$ cat src/rtl/mem_port_arbiter.sv
// Two-requester arbiter (instruction fetch, data memory) for one shared
// single-port memory. One transaction at a time, LAT busy cycles each,
// and round-robin between the requesters when both are waiting.
//
// Handshake: a requester raises x_req and holds its address/data stable.
// x_done is a one-cycle pulse in the last busy cycle of its transaction.
// Once a transaction is granted it always runs to completion, even if
// x_req drops. A requester that still holds x_req after x_done is treated
// as a new request in the next IDLE cycle.
module mem_port_arbiter #(
  parameter int N   = 32,
  parameter int LAT = 1
) (
  input  logic         clk,
  input  logic         reset,
  input  logic         if_req,
  input  logic [N-1:0] if_addr,
  input  logic         dm_req,
  input  logic         dm_we,
  input  logic [N-1:0] dm_addr,
  input  logic [N-1:0] dm_wdata,
  input  logic [N-1:0] mem_rdata,
  output logic         sel,
  output logic         mem_en,
  output logic         mem_we,
  output logic [N-1:0] mem_addr,
  output logic [N-1:0] mem_wdata,
  output logic         if_done,
  output logic         dm_done,
  output logic [N-1:0] if_rdata,
  output logic [N-1:0] dm_rdata,
  output logic         if_stall,
  output logic         dm_stall,
  output logic [1:0]   dbg_state_o
);

  typedef enum logic [1:0] {
    IDLE    = 2'd0,
    BUSY_IF = 2'd1,
    BUSY_DM = 2'd2
  } state_t;

  // The counter is loaded with LAT-1 so that the busy phase lasts LAT cycles.
  localparam logic [3:0] CNT_LOAD = 4'(LAT - 1);

  state_t     state_q, state_d;
  logic [3:0] cnt_q,   cnt_d;
  logic       last_q,  last_d;   // 0: fetch served last, 1: data served last

  logic busy_if;
  logic busy_dm;

  assign busy_if     = (state_q == BUSY_IF);
  assign busy_dm     = (state_q == BUSY_DM);
  assign dbg_state_o = state_q;

  // State, counter and round-robin registers; reset clears them at once.
  always_ff @(posedge clk or posedge reset) begin
    if (reset) begin
      state_q <= IDLE;
      cnt_q   <= 4'd0;
      last_q  <= 1'b0;
    end else begin
      state_q <= state_d;
      cnt_q   <= cnt_d;
      last_q  <= last_d;
    end
  end

  // Next state: arbitrate in IDLE, count down while busy.
  always_comb begin
    state_d = state_q;
    cnt_d   = cnt_q;
    last_d  = last_q;
    case (state_q)
      IDLE: begin
        // With both requesting, serve the side that was not served last.
        if (if_req && (!dm_req || last_q)) begin
          state_d = BUSY_IF;
          cnt_d   = CNT_LOAD;
          last_d  = 1'b0;
        end else if (dm_req) begin
          state_d = BUSY_DM;
          cnt_d   = CNT_LOAD;
          last_d  = 1'b1;
        end
      end
      BUSY_IF, BUSY_DM: begin
        if (cnt_q != 4'd0) begin
          cnt_d = cnt_q - 4'd1;
        end else begin
          state_d = IDLE;
        end
      end
      default: begin
        state_d = IDLE;
      end
    endcase
  end

  // Memory port drive and requester responses, all derived from state.
  always_comb begin
    sel       = busy_dm;
    mem_en    = busy_if || busy_dm;
    mem_we    = 1'b0;
    mem_addr  = '0;
    mem_wdata = '0;
    if (busy_if) begin
      mem_addr = if_addr;
    end else if (busy_dm) begin
      mem_addr  = dm_addr;
      mem_we    = dm_we;
      mem_wdata = dm_wdata;
    end
    if_done  = busy_if && (cnt_q == 4'd0);
    dm_done  = busy_dm && (cnt_q == 4'd0);
    if_rdata = if_done ? mem_rdata : '0;
    dm_rdata = (dm_done && !dm_we) ? mem_rdata : '0;
    // Stall is masked during reset so every output reads 0 then.
    if_stall = !reset && if_req && !if_done;
    dm_stall = !reset && dm_req && !dm_done;
  end

endmodule

$ cat config.mk
export PLATFORM = ihp-sg13g2
export DESIGN_NAME = mem_port_arbiter
export DESIGN_NICKNAME = d
export VERILOG_FILES = /design/src/rtl/mem_port_arbiter.sv
export SDC_FILE = /design/constraint.sdc
export NUM_CORES = 1
export LEC_CHECK = 0
export BUFFER_PORTS_ARGS = -buffer_cell sg13g2_buf_2
export CAP_MARGIN = 20
export CORE_ASPECT_RATIO = 0.75
export CORE_UTILIZATION = 25
export DETAILED_ROUTE_END_ITERATION = 12
export PLACE_DENSITY = 0.82
export SLEW_MARGIN = 30
export SYNTH_ARGS = -nofsm -noshare
export SYNTH_HDL_FRONTEND = slang
export SYNTH_SLANG_ARGS = --single-unit
export TNS_END_PERCENT = 30
$ cat constraint.sdc
create_clock -name clk -period 1.33 [get_ports clk]
set_input_delay 0.1995 -clock clk [delete_from_list [all_inputs] [get_ports clk]]
set_output_delay 0.1995 -clock clk [all_outputs]
set_load 0.005 [all_outputs]
$ cat ihp-sg13g2_excerpts/config.mk
# Some lines of ihp-sg13g2/config.mk
# A value set with ?= is a default, which the design's own settings replace.
export DONT_USE_CELLS += \
sg13g2_lgcp_1 \
sg13g2_sighold \
sg13g2_slgcp_1 \
sg13g2_dfrbp_2
export MIN_ROUTING_LAYER    ?= Metal2
export MAX_ROUTING_LAYER    ?= Metal5
$ cat ihp-sg13g2_excerpts/tech.lef
# Some lines of ihp-sg13g2/lef/sg13g2_tech.lef
LAYER Metal1
  TYPE ROUTING ;
  DIRECTION HORIZONTAL ;
  PITCH 0.42 ;
  WIDTH 0.16 ;
END Metal1
LAYER Metal2
  TYPE ROUTING ;
  DIRECTION VERTICAL ;
  PITCH 0.48 ;
  WIDTH 0.20 ;
END Metal2
LAYER Metal3
  TYPE ROUTING ;
  DIRECTION HORIZONTAL ;
  PITCH 0.42 ;
  WIDTH 0.20 ;
END Metal3
LAYER Metal4
  TYPE ROUTING ;
  DIRECTION VERTICAL ;
  PITCH 0.48 ;
  WIDTH 0.20 ;
END Metal4
LAYER Metal5
  TYPE ROUTING ;
  DIRECTION HORIZONTAL ;
  PITCH 0.42 ;
  WIDTH 0.20 ;
END Metal5
# Some lines of ihp-sg13g2/lef/sg13g2_stdcell.lef
SITE CoreSite
  CLASS CORE ;
  SIZE 0.48 BY 3.78 ;
END CoreSite
$ cat ihp-sg13g2_excerpts/setRC.tcl
# Some lines of ihp-sg13g2/setRC.tcl
# Resistance in kohm and capacitance in pF, per um of wire. Final timing uses extracted values instead.
set_layer_rc -layer Metal2 -resistance 2.53519E-03 -capacitance 1.69121E-04
set_layer_rc -layer Metal3 -resistance 1.54329E-03 -capacitance 1.82832E-04
set_layer_rc -layer Metal4 -resistance 6.31424E-04 -capacitance 1.66454E-04
set_layer_rc -layer Metal5 -resistance 6.84051E-04 -capacitance 8.57431E-05
set_wire_rc -signal -resistance 2.07259E-03 -capacitance 1.73072E-04
set_wire_rc -clock -resistance 2.48603E-03 -capacitance 1.44812E-04
$ cat ihp-sg13g2_excerpts/cells.lib
/* Parts of the Liberty data used for synthesis and timing (excerpt, values as in the source).
   Cells: for some kinds of gate, the type with the most total area after synthesis of the first
   run. Some cells of the worst setup path after layout of the first run are included. Delay tables
   are given for some arcs of that path, cut to the rows and columns near its slews and loads. Other
   cells, attributes and tables are omitted. */
/* ihp-sg13g2/lib/sg13g2_stdcell_typ_1p20V_25C.lib */
library (sg13g2_stdcell_typ_1p20V_25C) {
  delay_model : table_lookup;
  capacitive_load_unit (1,pf);
  leakage_power_unit : "1pW";
  time_unit : "1ns";
  voltage_unit : "1V";
  nom_temperature : 25;
  nom_voltage : 1.2;
  operating_conditions (sg13g2_stdcell_typ_1p20V_25C) {
    process : 1;
    temperature : 25;
    voltage : 1.2;
  }
  lu_table_template (TIMING_DELAY_7x7ds1) {
    variable_1 : input_net_transition;
    variable_2 : total_output_net_capacitance;
  }
  cell (sg13g2_a22oi_1) {
    area : 10.8486;
    cell_leakage_power : 138.865;
    pin (Y) {
      direction : "output";
      function : "!((A1*A2)+(B1*B2))";
      max_capacitance : 0.3;
    }
    pin (A1) {
      direction : "input";
      capacitance : 0.00310361;
    }
    pin (A2) {
      direction : "input";
      capacitance : 0.00309569;
    }
    pin (B1) {
      direction : "input";
      capacitance : 0.00303787;
    }
    pin (B2) {
      direction : "input";
      capacitance : 0.00301539;
    }
  }
  cell (sg13g2_and2_1) {
    area : 9.072;
    cell_leakage_power : 137.61;
    pin (X) {
      direction : "output";
      function : "(A*B)";
      max_capacitance : 0.3;
    }
    pin (A) {
      direction : "input";
      capacitance : 0.00254256;
    }
    pin (B) {
      direction : "input";
      capacitance : 0.00253612;
    }
  }
  cell (sg13g2_and2_2) {
    area : 10.8864;
    pin (X) {
      direction : "output";
      function : "(A*B)";
      max_capacitance : 0.6;
      timing () {
        related_pin : "A";
        timing_sense : positive_unate;
        timing_type : combinational;
        cell_rise (TIMING_DELAY_7x7ds1) {
          index_1 ("0.0186, 0.0966, 0.174");
          index_2 ("0.001, 0.0468, 0.078");
          values ( \
            "0.0820807, 0.159907, 0.203916", \
            "0.118442, 0.19711, 0.241118", \
            "0.144467, 0.225039, 0.269157" \
          );
        }
      }
    }
    pin (A) {
      direction : "input";
      capacitance : 0.00253864;
    }
    pin (B) {
      direction : "input";
      capacitance : 0.00255322;
    }
  }
  cell (sg13g2_buf_2) {
    area : 9.072;
    pin (X) {
      direction : "output";
      function : "A";
      max_capacitance : 0.6;
      timing () {
        related_pin : "A";
        timing_sense : positive_unate;
        timing_type : combinational;
        cell_rise (TIMING_DELAY_7x7ds1) {
          index_1 ("0.0186, 0.0966");
          index_2 ("0.001, 0.0468");
          values ( \
            "0.0560683, 0.126202", \
            "0.0935084, 0.164723" \
          );
        }
      }
    }
    pin (A) {
      direction : "input";
      capacitance : 0.00261926;
    }
  }
  cell (sg13g2_dfrbpq_1) {
    area : 48.9888;
    cell_leakage_power : 510.516;
    pin (Q) {
      direction : "output";
      function : "IQ";
      max_capacitance : 0.3;
    }
    pin (CLK) {
      direction : "input";
      capacitance : 0.00276968;
    }
    pin (D) {
      direction : "input";
      capacitance : 0.00141962;
    }
    pin (RESET_B) {
      direction : "input";
      capacitance : 0.00508666;
    }
    ff (IQ,IQN) {
      clear : "RESET_B'";
      clocked_on : "CLK";
      next_state : "D";
    }
  }
  cell (sg13g2_dfrbpq_2) {
    area : 50.8032;
    pin (Q) {
      direction : "output";
      function : "IQ";
      max_capacitance : 0.6;
      timing () {
        related_pin : "CLK";
        timing_sense : non_unate;
        timing_type : rising_edge;
        cell_fall (TIMING_DELAY_7x7ds1) {
          index_1 ("0.0186, 0.0966");
          index_2 ("0.001, 0.0468");
          values ( \
            "0.166796, 0.229169", \
            "0.204373, 0.266674" \
          );
        }
      }
    }
    pin (CLK) {
      direction : "input";
      capacitance : 0.00277906;
    }
    pin (D) {
      direction : "input";
      capacitance : 0.00142328;
    }
    pin (RESET_B) {
      direction : "input";
      capacitance : 0.00513072;
    }
    ff (IQ,IQN) {
      clear : "RESET_B'";
      clocked_on : "CLK";
      next_state : "D";
    }
  }
  cell (sg13g2_inv_1) {
    area : 5.4432;
    cell_leakage_power : 63.0032;
    pin (Y) {
      direction : "output";
      function : "!(A)";
      max_capacitance : 0.3;
    }
    pin (A) {
      direction : "input";
      capacitance : 0.00286745;
    }
  }
  cell (sg13g2_nor2b_2) {
    area : 12.7008;
    pin (Y) {
      direction : "output";
      function : "!(A+!B_N)";
      max_capacitance : 0.6;
      timing () {
        related_pin : "B_N";
        timing_sense : positive_unate;
        timing_type : combinational;
        cell_rise (TIMING_DELAY_7x7ds1) {
          index_1 ("0.0186, 0.0966");
          index_2 ("0.001, 0.0468");
          values ( \
            "0.0785573, 0.213982", \
            "0.116584, 0.252127" \
          );
        }
      }
    }
    pin (A) {
      direction : "input";
      capacitance : 0.00567165;
    }
    pin (B_N) {
      direction : "input";
      capacitance : 0.00268047;
    }
  }
  cell (sg13g2_nor4_2) {
    area : 21.7728;
    pin (Y) {
      direction : "output";
      function : "!(A+B+C+D)";
      max_capacitance : 0.6;
      timing () {
        related_pin : "A";
        timing_sense : negative_unate;
        timing_type : combinational;
        cell_rise (TIMING_DELAY_7x7ds1) {
          index_1 ("0.0186, 0.0966");
          index_2 ("0.001, 0.0468");
          values ( \
            "0.111204, 0.386114", \
            "0.13666, 0.41212" \
          );
        }
      }
    }
    pin (A) {
      direction : "input";
      capacitance : 0.00575888;
    }
    pin (B) {
      direction : "input";
      capacitance : 0.00571716;
    }
    pin (C) {
      direction : "input";
      capacitance : 0.00567206;
    }
    pin (D) {
      direction : "input";
      capacitance : 0.00553397;
    }
  }
}
Word level (Yosys, flattened, before mapping)
Index checks and enable logic that the tools add are counted.

Add/subtract/negate cells: 1. Equality and inequality tests: 5. Mux-type cells: 18. Reductions and logical operators: 24.

Operators by type and width (count): $mux W32 (6); $mux W4 (3); $logic_and A1 B1 Y1 (8); $pmux W4 S2 (1); $mux W2 (3); $logic_not A1 Y1 (5); $logic_not A4 Y1 (1); $mux W1 (4); $ne A2 B2 Y1 const B (2); $pmux W2 S2 (1); $reduce_and A2 Y1 (2); $reduce_bool A2 Y1 (2); $reduce_bool A4 Y1 (1); $sub A4 B1 Y4 const B (1); $ne A3 B3 Y1 const B (1); $reduce_and A3 Y1 (1); $eq A2 B1 Y1 const B (1); $eq A2 B2 Y1 const B (1); $logic_not A2 Y1 (1); $logic_or A1 B1 Y1 (2); $reduce_or A2 Y1 (1).

Bits in registers: 7. Input port bits: 133. Output and inout port bits: 137. Logic and storage cells: 51.

Depth between registers and ports, before layout
Gate-level depths: netlist of the first run.

Depth in word-level cells: 5. Gate-level depth with buffers: 7. Gate-level depth less buffers: 4.

Worst setup path before layout of the first run
OpenSTA, ideal clock, no wires.

Path kind: register to output. Start: reg cnt_q[1]. End: out dm_rdata[10]. Data arrival time: 948 ps. Slack: 183 ps. Cell stages (with the launch flop): 6. Path through: dfrbpq_1 nor4_2 and2_2 nor2b_2 buf_8 and2_1.

Cells in the longest elaborated chain, start to end: 4.

RTL lines: start: declaration (RTL line 47) `logic [3:0] cnt_q, cnt_d;`; start signal: assignment (RTL line 65) `cnt_q <= cnt_d;`; $logic_not A4 Y1 (RTL line 116) `dm_done = busy_dm && (cnt_q == 4'd0);`; $logic_and A1 B1 Y1 (RTL line 116); via dm_done (RTL line 29) `output logic dm_done,`; $logic_and A1 B1 Y1 (RTL line 118) `dm_rdata = (dm_done && !dm_we) ? mem_rdata : '0;`; $mux W32 (RTL line 118); end: declaration (RTL line 31) `output logic [N-1:0] dm_rdata,`.

The timed path passes the listed nets, and every way through them passes these cells.

Worst setup path in the final report of the first run
Start: reg cnt_q[3]. End: out dm_rdata[3].

Cells in the longest elaborated chain, start to end: 4.

RTL lines (RTL line): $logic_not A4 Y1 (116); $logic_and A1 B1 Y1 (116); $logic_and A1 B1 Y1 (118); $mux W32 (118).

Every way passes these cells.

The excerpt's cells in the synthesized netlist of the first run
Instances and area: and2_1 (count 99, total area 898.1 um2); a22oi_1 (count 33, total area 358.0 um2); dfrbpq_1 (count 7, total area 342.9 um2); inv_1 (count 36, total area 196.0 um2); buf_2 (count 7, total area 63.5 um2); and2_2 (count 2, total area 21.8 um2); nor4_2 (count 1, total area 21.8 um2); nor2b_2 (count 1, total area 12.7 um2); types not in the excerpt (14) (count 43, total area 430.0 um2); all cells (count 229, total area 2344.8 um2).

Cell delays on the worst setup path of the routed design of the first run
Loads are pin plus wire capacitance. Wire resistance can move a delay away from a plain table lookup.

Path kind: register to output. Launch clock arrival: 0.1618 ns.

Arc by arc: dfrbpq_2 (timing arc CLK -> Q, edge in and out rise -> fall, input wire delay 0.0000 ns, slew at the input 0.0319 ns, output load 0.0118 pF, arc delay 0.1879 ns, arrival at the output 0.3497 ns); nor4_2 (timing arc A -> Y, edge in and out fall -> rise, input wire delay 0.0001 ns, slew at the input 0.0315 ns, output load 0.0102 pF, arc delay 0.1708 ns, arrival at the output 0.5206 ns); and2_2 (timing arc A -> X, edge in and out rise -> rise, input wire delay 0.0001 ns, slew at the input 0.1462 ns, output load 0.0074 pF, arc delay 0.1463 ns, arrival at the output 0.6671 ns); nor2b_2 (timing arc B_N -> Y, edge in and out rise -> rise, input wire delay 0.0001 ns, slew at the input 0.0382 ns, output load 0.0117 pF, arc delay 0.1196 ns, arrival at the output 0.7868 ns); buf_8 (timing arc A -> X, edge in and out rise -> rise, input wire delay 0.0001 ns, slew at the input 0.0652 ns, output load 0.0672 pF, arc delay 0.1040 ns, arrival at the output 0.8908 ns); buf_8 (timing arc A -> X, edge in and out rise -> rise, input wire delay 0.0014 ns, slew at the input 0.0465 ns, output load 0.0348 pF, arc delay 0.0825 ns, arrival at the output 0.9748 ns); and2_1 (timing arc B -> X, edge in and out rise -> rise, input wire delay 0.0000 ns, slew at the input 0.0309 ns, output load 0.0048 pF, arc delay 0.0875 ns, arrival at the output 1.0623 ns); buf_2 (timing arc A -> X, edge in and out rise -> rise, input wire delay 0.0000 ns, slew at the input 0.0329 ns, output load 0.0124 pF, arc delay 0.0804 ns, arrival at the output 1.1428 ns).

Data arrival time: 1.1430 ns. Data required time: 1.1305 ns. Slack: -0.0125 ns.

==> impl_results.md, run 1 <==
* CTS root buf: buf_4
* I/O Buffers at 269
* Diode count at 0
* Syn Area/Cell at just over 10 um^2
* I/O pin total at 270
* First-pass GRT wire length at 19.3 mm
* Fin Clk Skew at 0.00344 ns
* Worst setup path class: flip-flop to primary output
* Vias in the first global route at about 2,400
* Vias per Instance at 4.82
* PnR worst setup slack at -0.0125 ns
* Synth area leader: and2_1
* Gpl congestion at 0.594
* Layout area overhead at 121%
* Metal3 WL at between 5 and 6 mm
* Dpl ws at ~0.051 ns
* Via count at 2,525
* Nets@finish at 658
* Synth Net Count at approximately 360
* Initial Util at 0.265
* VDD IR max at ~0.0074 V
* Clk sinks at 7
* Reg-to-reg startpoint: dbg_state_o[1]
* Pwr/cell area at 546 mW/mm^2
* Top cells by area, synth: and2_1 (38%), a22oi_1 (15%), dfrbpq_1 (15%)
* Cell leakage power at around 270 nW
* Initial antenna violation count at 0
* CP arrival at 1.14 ns
* Outcome: finished with violations
* Total core area at 0.00884 mm^2
* Hold path cells at 1
* Full die area at about 0.017 mm^2
* Total gr overflow at 0
* Ratio of cells with drive above 1 in the final layout at 0.590
* Fin. Hold Viols at 0
* Routed wire length per instance at roughly 27 um
* Worst R2R End: cnt_q[2]
* Synth top area share at 0.383
* #FFs+latches synth at 7
* Max_cap viols at 0
* Crit Path Max Fanout at 8
* Die height at 119 um
* WL Metal2 at 7.88 mm
* Clock transition at path regs at 0.03 ns
* Max-fanout violation count at 0
* RSZ-0062 raised after global routing: true
* Largest net degree at the start of global routing at 9
* Max layer used: Metal4
* Worst Setup End Kind: primary output
* Final wirelength at between 10 and 15 mm
* Failing checks: setup timing
* Metal4 routed WL at 457 um
* Row cnt at 21
* Clk buf depth at 2
* Reg2Reg Depth at 5
* Post-layout util at 0.586
* Final antenna-violating net count at 0
* DRC at 0
* Synthesized area at around 0.0023 mm^2
* Worst path required time at 1.13 ns
* Worst-margin pin slew at 0.256 ns
* Commonest non-fill, non-tap cells in the layout: buf_2 (288), and2_1 (99), inv_1 (37)
* Fin crit period at between 1 and 1.5 ns
* Share of the yosys chip area belonging to registers at 0.146
* Num CTS Buffers at 3
* Setup slack, reg-to-reg at 0.27 ns
* Total GRT Usage at 0.100
* Final Max Slew Viols at 0
* YS warnings at 1
* Tap Cells at 0
* Worst skew pair latency at between 0.15 and 0.2 ns
* Fin Setup TNS at -0.0598 ns
* Most common cell after layout, fill and taps aside: buf_2
* Worst Hold Class: flip-flop to flip-flop
* WHS at 0.292 ns
* CTS tree: done
* Post-synth cell types at 22
* Final setup fails at 13
* Post-Synthesis Cells at roughly 230
* Crit start category: flip-flop
* DPL Wire Length at approximately 13 mm
* Max-slew headroom at 0.898
* Post-cts hold buffer count at 0
* First drt pass iteration count at 4
* Hold Path End: cnt_q[3]
* Final worst path period share at 1.01
* DR iter-0 viols at between 100 and 150
* Chip Width at ~150 um
* Min-delay src: cnt_q[3]
* F_max at between 0.7 and 0.8 GHz
* Htree depth at 1
## flip-flops by register name, indices dropped and copies added, names as in the netlist
name         count
cnt_q            4
last_q           1
dbg_state_o      2
## repair_timing
item / 4_1_cts / 5_1_grt
setup buffers: 5 / 4
pin swaps: 3 / 26
resized for setup: 19 / 19
endpoints found under the setup margin: 112 / 118
hold endpoints to repair: 0 / 0
## area by class of cell
class	count	area [um^2]
clock buffers	3	43.5
flip-flops and latches	7	345
fillers	533	3660
clock inverters	1	5.44
repair buffers	310	2980
multi-input cells	167	1610
inverters	36	196
## where the power goes
part           internal [mW]  switching [mW]  total (mW)
Sequential             0.401          0.0299       0.431
Combinational           1.22            1.04        2.26
Clock                 0.0846          0.0525       0.137
## per-stage QoR
step	total power, mW	cells	area (um^2)
after global routing	3.06	524	5180
after floorplan	1.42	229	2350
after CTS	2.72	521	5050
after global placement	2.45	512	4880
after detailed placement	2.50	512	4880
final	2.83	524	5180
## cell usage after synthesis
cell      instances
or2_1             2
mux2_1            1
nor3_1            3
a22oi_1          33
nand3b_1          1
buf_8             3
nor2_1            5
and2_2            2
dfrbpq_1          7
buf_2             7
mux2_2            1
nor2b_2           1
o21ai_1           5
nand2_1           4
a21oi_1           4
buf_1             9
nand3_1           1
and2_1           99
nor2b_1           3
nor4_2            1
inv_1            36
xor2_1            1
## worst max-delay path by stage
stage,start,end,cells after the start
final,cnt_q[3],dm_rdata[3],7
after detailed placement,cnt_q[2],dm_rdata[3],6
after CTS,cnt_q[1],if_rdata[7],7
after floorplan,cnt_q[1],dm_rdata[10],5
after global placement,dbg_state_o[0],mem_addr[0],7
after global routing,cnt_q[3],dm_rdata[14],7
## layer usage
layer / vias to the layer above / track usage
Metal1: 1315 / -
Metal2: 1145 / 0.269
Metal3: 65 / 0.148
Metal4: 0 / 0
Metal5: - / 0
## cells by family (layout without fill, tap and decap cells)
group,after synthesis,in the layout,share of synthesized area
simple gates,122,122,0.475
buf+inv,55,350,0.169
compound gates,42,42,0.188
flops,7,7,0.146
mux,2,2,0.0162
xor+xnor,1,1,0.00619
## critical path: stages, from the launching register on
cell and delay (ns):
dfrbpq_2 0.19, nor4_2 0.17, and2_2 0.15, nor2b_2 0.12
buf_8 0.10, buf_8 0.08, and2_1 0.09, buf_2 0.08
Power figures use the tool's default switching activity.
==> inputs of run 2 (changes only) <==
--- a/config.mk
+++ b/config.mk
@@ -8,9 +8,10 @@
 export BUFFER_PORTS_ARGS = -buffer_cell sg13g2_buf_2
 export CAP_MARGIN = 20
 export CORE_ASPECT_RATIO = 0.75
-export CORE_UTILIZATION = 25
+export CORE_UTILIZATION = 30
+export CTS_BUF_LIST = sg13g2_buf_8
 export DETAILED_ROUTE_END_ITERATION = 12
-export PLACE_DENSITY = 0.82
+export PLACE_DENSITY = 0.94
 export SLEW_MARGIN = 30
 export SYNTH_ARGS = -nofsm -noshare
 export SYNTH_HDL_FRONTEND = slang
==> impl_results.md, run 2 (synthesis gave the netlist of run 1 again) <==
* Outcome: finished, final reports clean (was finished with violations)
* Placed cell area at 0.00483 mm^2 (was 0.00488 mm^2)
* F_max at 0.762 GHz (was 0.745 GHz)
* VDD IR max at 0.00722 V (was 0.00736 V)
* Row cnt at 19 (was 21)
* I/O Buffers at 269 (unchanged)
* Max-slew headroom at 0.893 (was 0.898)
* Worst Hold Class: flip-flop to flip-flop (unchanged)
* Post-cts hold buffer count at 0 (unchanged)
* Final Max Slew Viols at 0 (unchanged)
* DR iter-0 viols at 166 (was 106)
* Pwr/cell area at 559 mW/mm^2 (was 546 mW/mm^2)
* Most common cell after layout, fill and taps aside: buf_2 (unchanged)
* Final wirelength at 14.0 mm (was 14.2 mm)
* Tap Cells at 0 (unchanged)
* Area of the multi-input gates at 0.00161 mm^2 (unchanged)
* Cell leakage power at 180 nW (was 273 nW)
* Total GRT Usage at 0.115 (was 0.100)
* Initial antenna violation count at 0 (unchanged)
* Max FFs per register at 4 (unchanged)
* Vias in the first global route at 2,480 (was 2,401)
* Worst-margin pin slew at 0.269 ns (was 0.256 ns)
* Worst skew pair latency at 0.12 ns (was 0.17 ns)
* Htree depth at 1 (unchanged)
* Max-fanout violation count at 0 (unchanged)
* Max layer used: Metal4 (unchanged)
* Commonest non-fill, non-tap cells in the layout: buf_2 (280), and2_1 (99), inv_1 (37) (was buf_2 (288), and2_1 (99), inv_1 (37))
* Max_cap viols at 0 (unchanged)
* Pwr Total at 2.86 mW (was 2.83 mW)
* Worst path required time at 1.13 ns (about the same)
* I/O pin total at 270 (unchanged)
* Largest net degree at the start of global routing at 9 (unchanged)
* Fin. Hold Viols at 0 (unchanged)
* Clock transition at path regs at 0.02 ns (was 0.03 ns)
* Clk buf depth at 2 (unchanged)
* Vias per Instance at 4.89 (was 4.82)
* First drt pass iteration count at 4 (unchanged)
* Register area at 348 um^2 (was 345 um^2)
* Total core area at 0.00731 mm^2 (was 0.00884 mm^2)
* Nets@finish at 660 (was 658)
* Clk sinks at 7 (unchanged)
* Diode count at 0 (unchanged)
* Die height at 112 um (was 119 um)
* Via count at 2,574 (was 2,525)
* Chip Width at 137 um (was 147 um)
* Total gr overflow at 0 (unchanged)
* Routed wire length per instance at 26.6 um (was 27.1 um)
* Layout area overhead at 118% (was 121%)
* RSZ-0062 raised after global routing: true (unchanged)
* Gpl congestion at 0.625 (was 0.594)
* Final setup fails at 0 (was 13)
* First-pass GRT wire length at 19.3 mm (about the same)
* Most flops, register: cnt_q (unchanged)
* Dpl ws at -0.0105 ns (was 0.0514 ns)
* Ratio of cells with drive above 1 in the final layout at 0.574 (was 0.590)
* Filler cells at 404 (was 533)
* Num CTS Buffers at 3 (unchanged)
* Final antenna-violating net count at 0 (unchanged)
* Fin crit period at 1.31 ns (was 1.34 ns)
* Hold path cells at 1 (unchanged)
* WL Metal2 at 7.92 mm (was 7.88 mm)
* DPL Wire Length at 12.5 mm (was 12.7 mm)
* PnR worst setup slack at 0.0182 ns (was -0.0125 ns)
* Post-layout util at 0.701 (was 0.586)
* Setup slack, reg-to-reg at 0.22 ns (was 0.27 ns)
* Initial Util at 0.321 (was 0.265)
* Post-route cell area at 0.00512 mm^2 (was 0.00518 mm^2)
* Worst setup path class: flip-flop to primary output (unchanged)
* Crit Path Max Fanout at 8 (unchanged)
* Worst Setup End Kind: primary output (unchanged)
* Reg2Reg Depth at 5 (unchanged)
* DRC at 0 (unchanged)
* Fin Clk Skew at 0.00114 ns (was 0.00344 ns)
* Metal4 routed WL at 421 um (was 457 um)
* Crit start category: flip-flop (unchanged)
* Final worst path period share at 0.986 (was 1.01)
* CTS tree: done (unchanged)
* CP arrival at 1.11 ns (was 1.14 ns)
* Full die area at 0.0153 mm^2 (was 0.0175 mm^2)
* Metal3 WL at 5.64 mm (was 5.86 mm)
* CTS root buf: buf_8 (was buf_4)
-- run 2: cell count changes in the layout (fill, tap and decap cells not counted), sizes merged --
| cell | change |
|---|---|
| buf | +2 |
-- run 2: path summary, 6_finish.rpt --
kind | startpoint | endpoint
worst max-delay path | cnt_q[2] | dm_rdata[29]
worst min-delay path | cnt_q[3] | cnt_q[3]
worst max register to register | dbg_state_o[0] | cnt_q[1]
worst min register to register | cnt_q[3] | cnt_q[3]
max in group asynchronous | reset | cnt_q[3]
min in group asynchronous | reset | cnt_q[0]
-- run 2: layer usage --
layer   vias up  GRT usage
Metal5        -          0
Metal4        0          0
Metal3       62      0.167
Metal2     1188      0.314
Metal1     1324          -
-- run 2: worst max-delay path, stage by stage, from the launching register on --
cell	delay (ns)
dfrbpq_2	0.19
nor4_2	0.18
and2_2	0.16
nor2b_2	0.12
buf_8	0.10
buf_8	0.08
and2_1	0.09
buf_2	0.08
-- run 2: report_power, final --
group,switching (mW),internal [mW]
Sequential,0.0477,0.407
Clock,0.0582,0.168
Combinational,1.04,1.14
Total,1.15,1.72
-- run 2: per-stage QoR --
| step | std cells | setup TNS, ns | hold WS (ns) |
|---|---|---|---|
| after global routing | 526 | -0.516 | 0.314 |
| final | 526 | 0 | 0.298 |
| after CTS | 519 | 0 | 0.318 |
| after global placement | 512 | 0 | 0.288 |
| after floorplan | 229 | 0 | 0.264 |
| after detailed placement | 512 | -0.0105 | 0.288 |
-- run 2: final cells by class --
cell class / count / share of cell area
Timing Repair Buffer: 312 / 0.564
Multi-Input combinational cell: 167 / 0.315
Sequential cell: 7 / 0.0680
Clock inverter: 1 / 0.00106
Inverter: 36 / 0.0383
Clock buffer: 3 / 0.0138
-- run 2: what timing repair did --
action	4_1_cts	5_1_grt
resized for setup	17	17
setup endpoints to repair	67	105
hold endpoints to repair	0	0
setup buffers	3	7
pin swaps	2	5
gates cloned	0	0
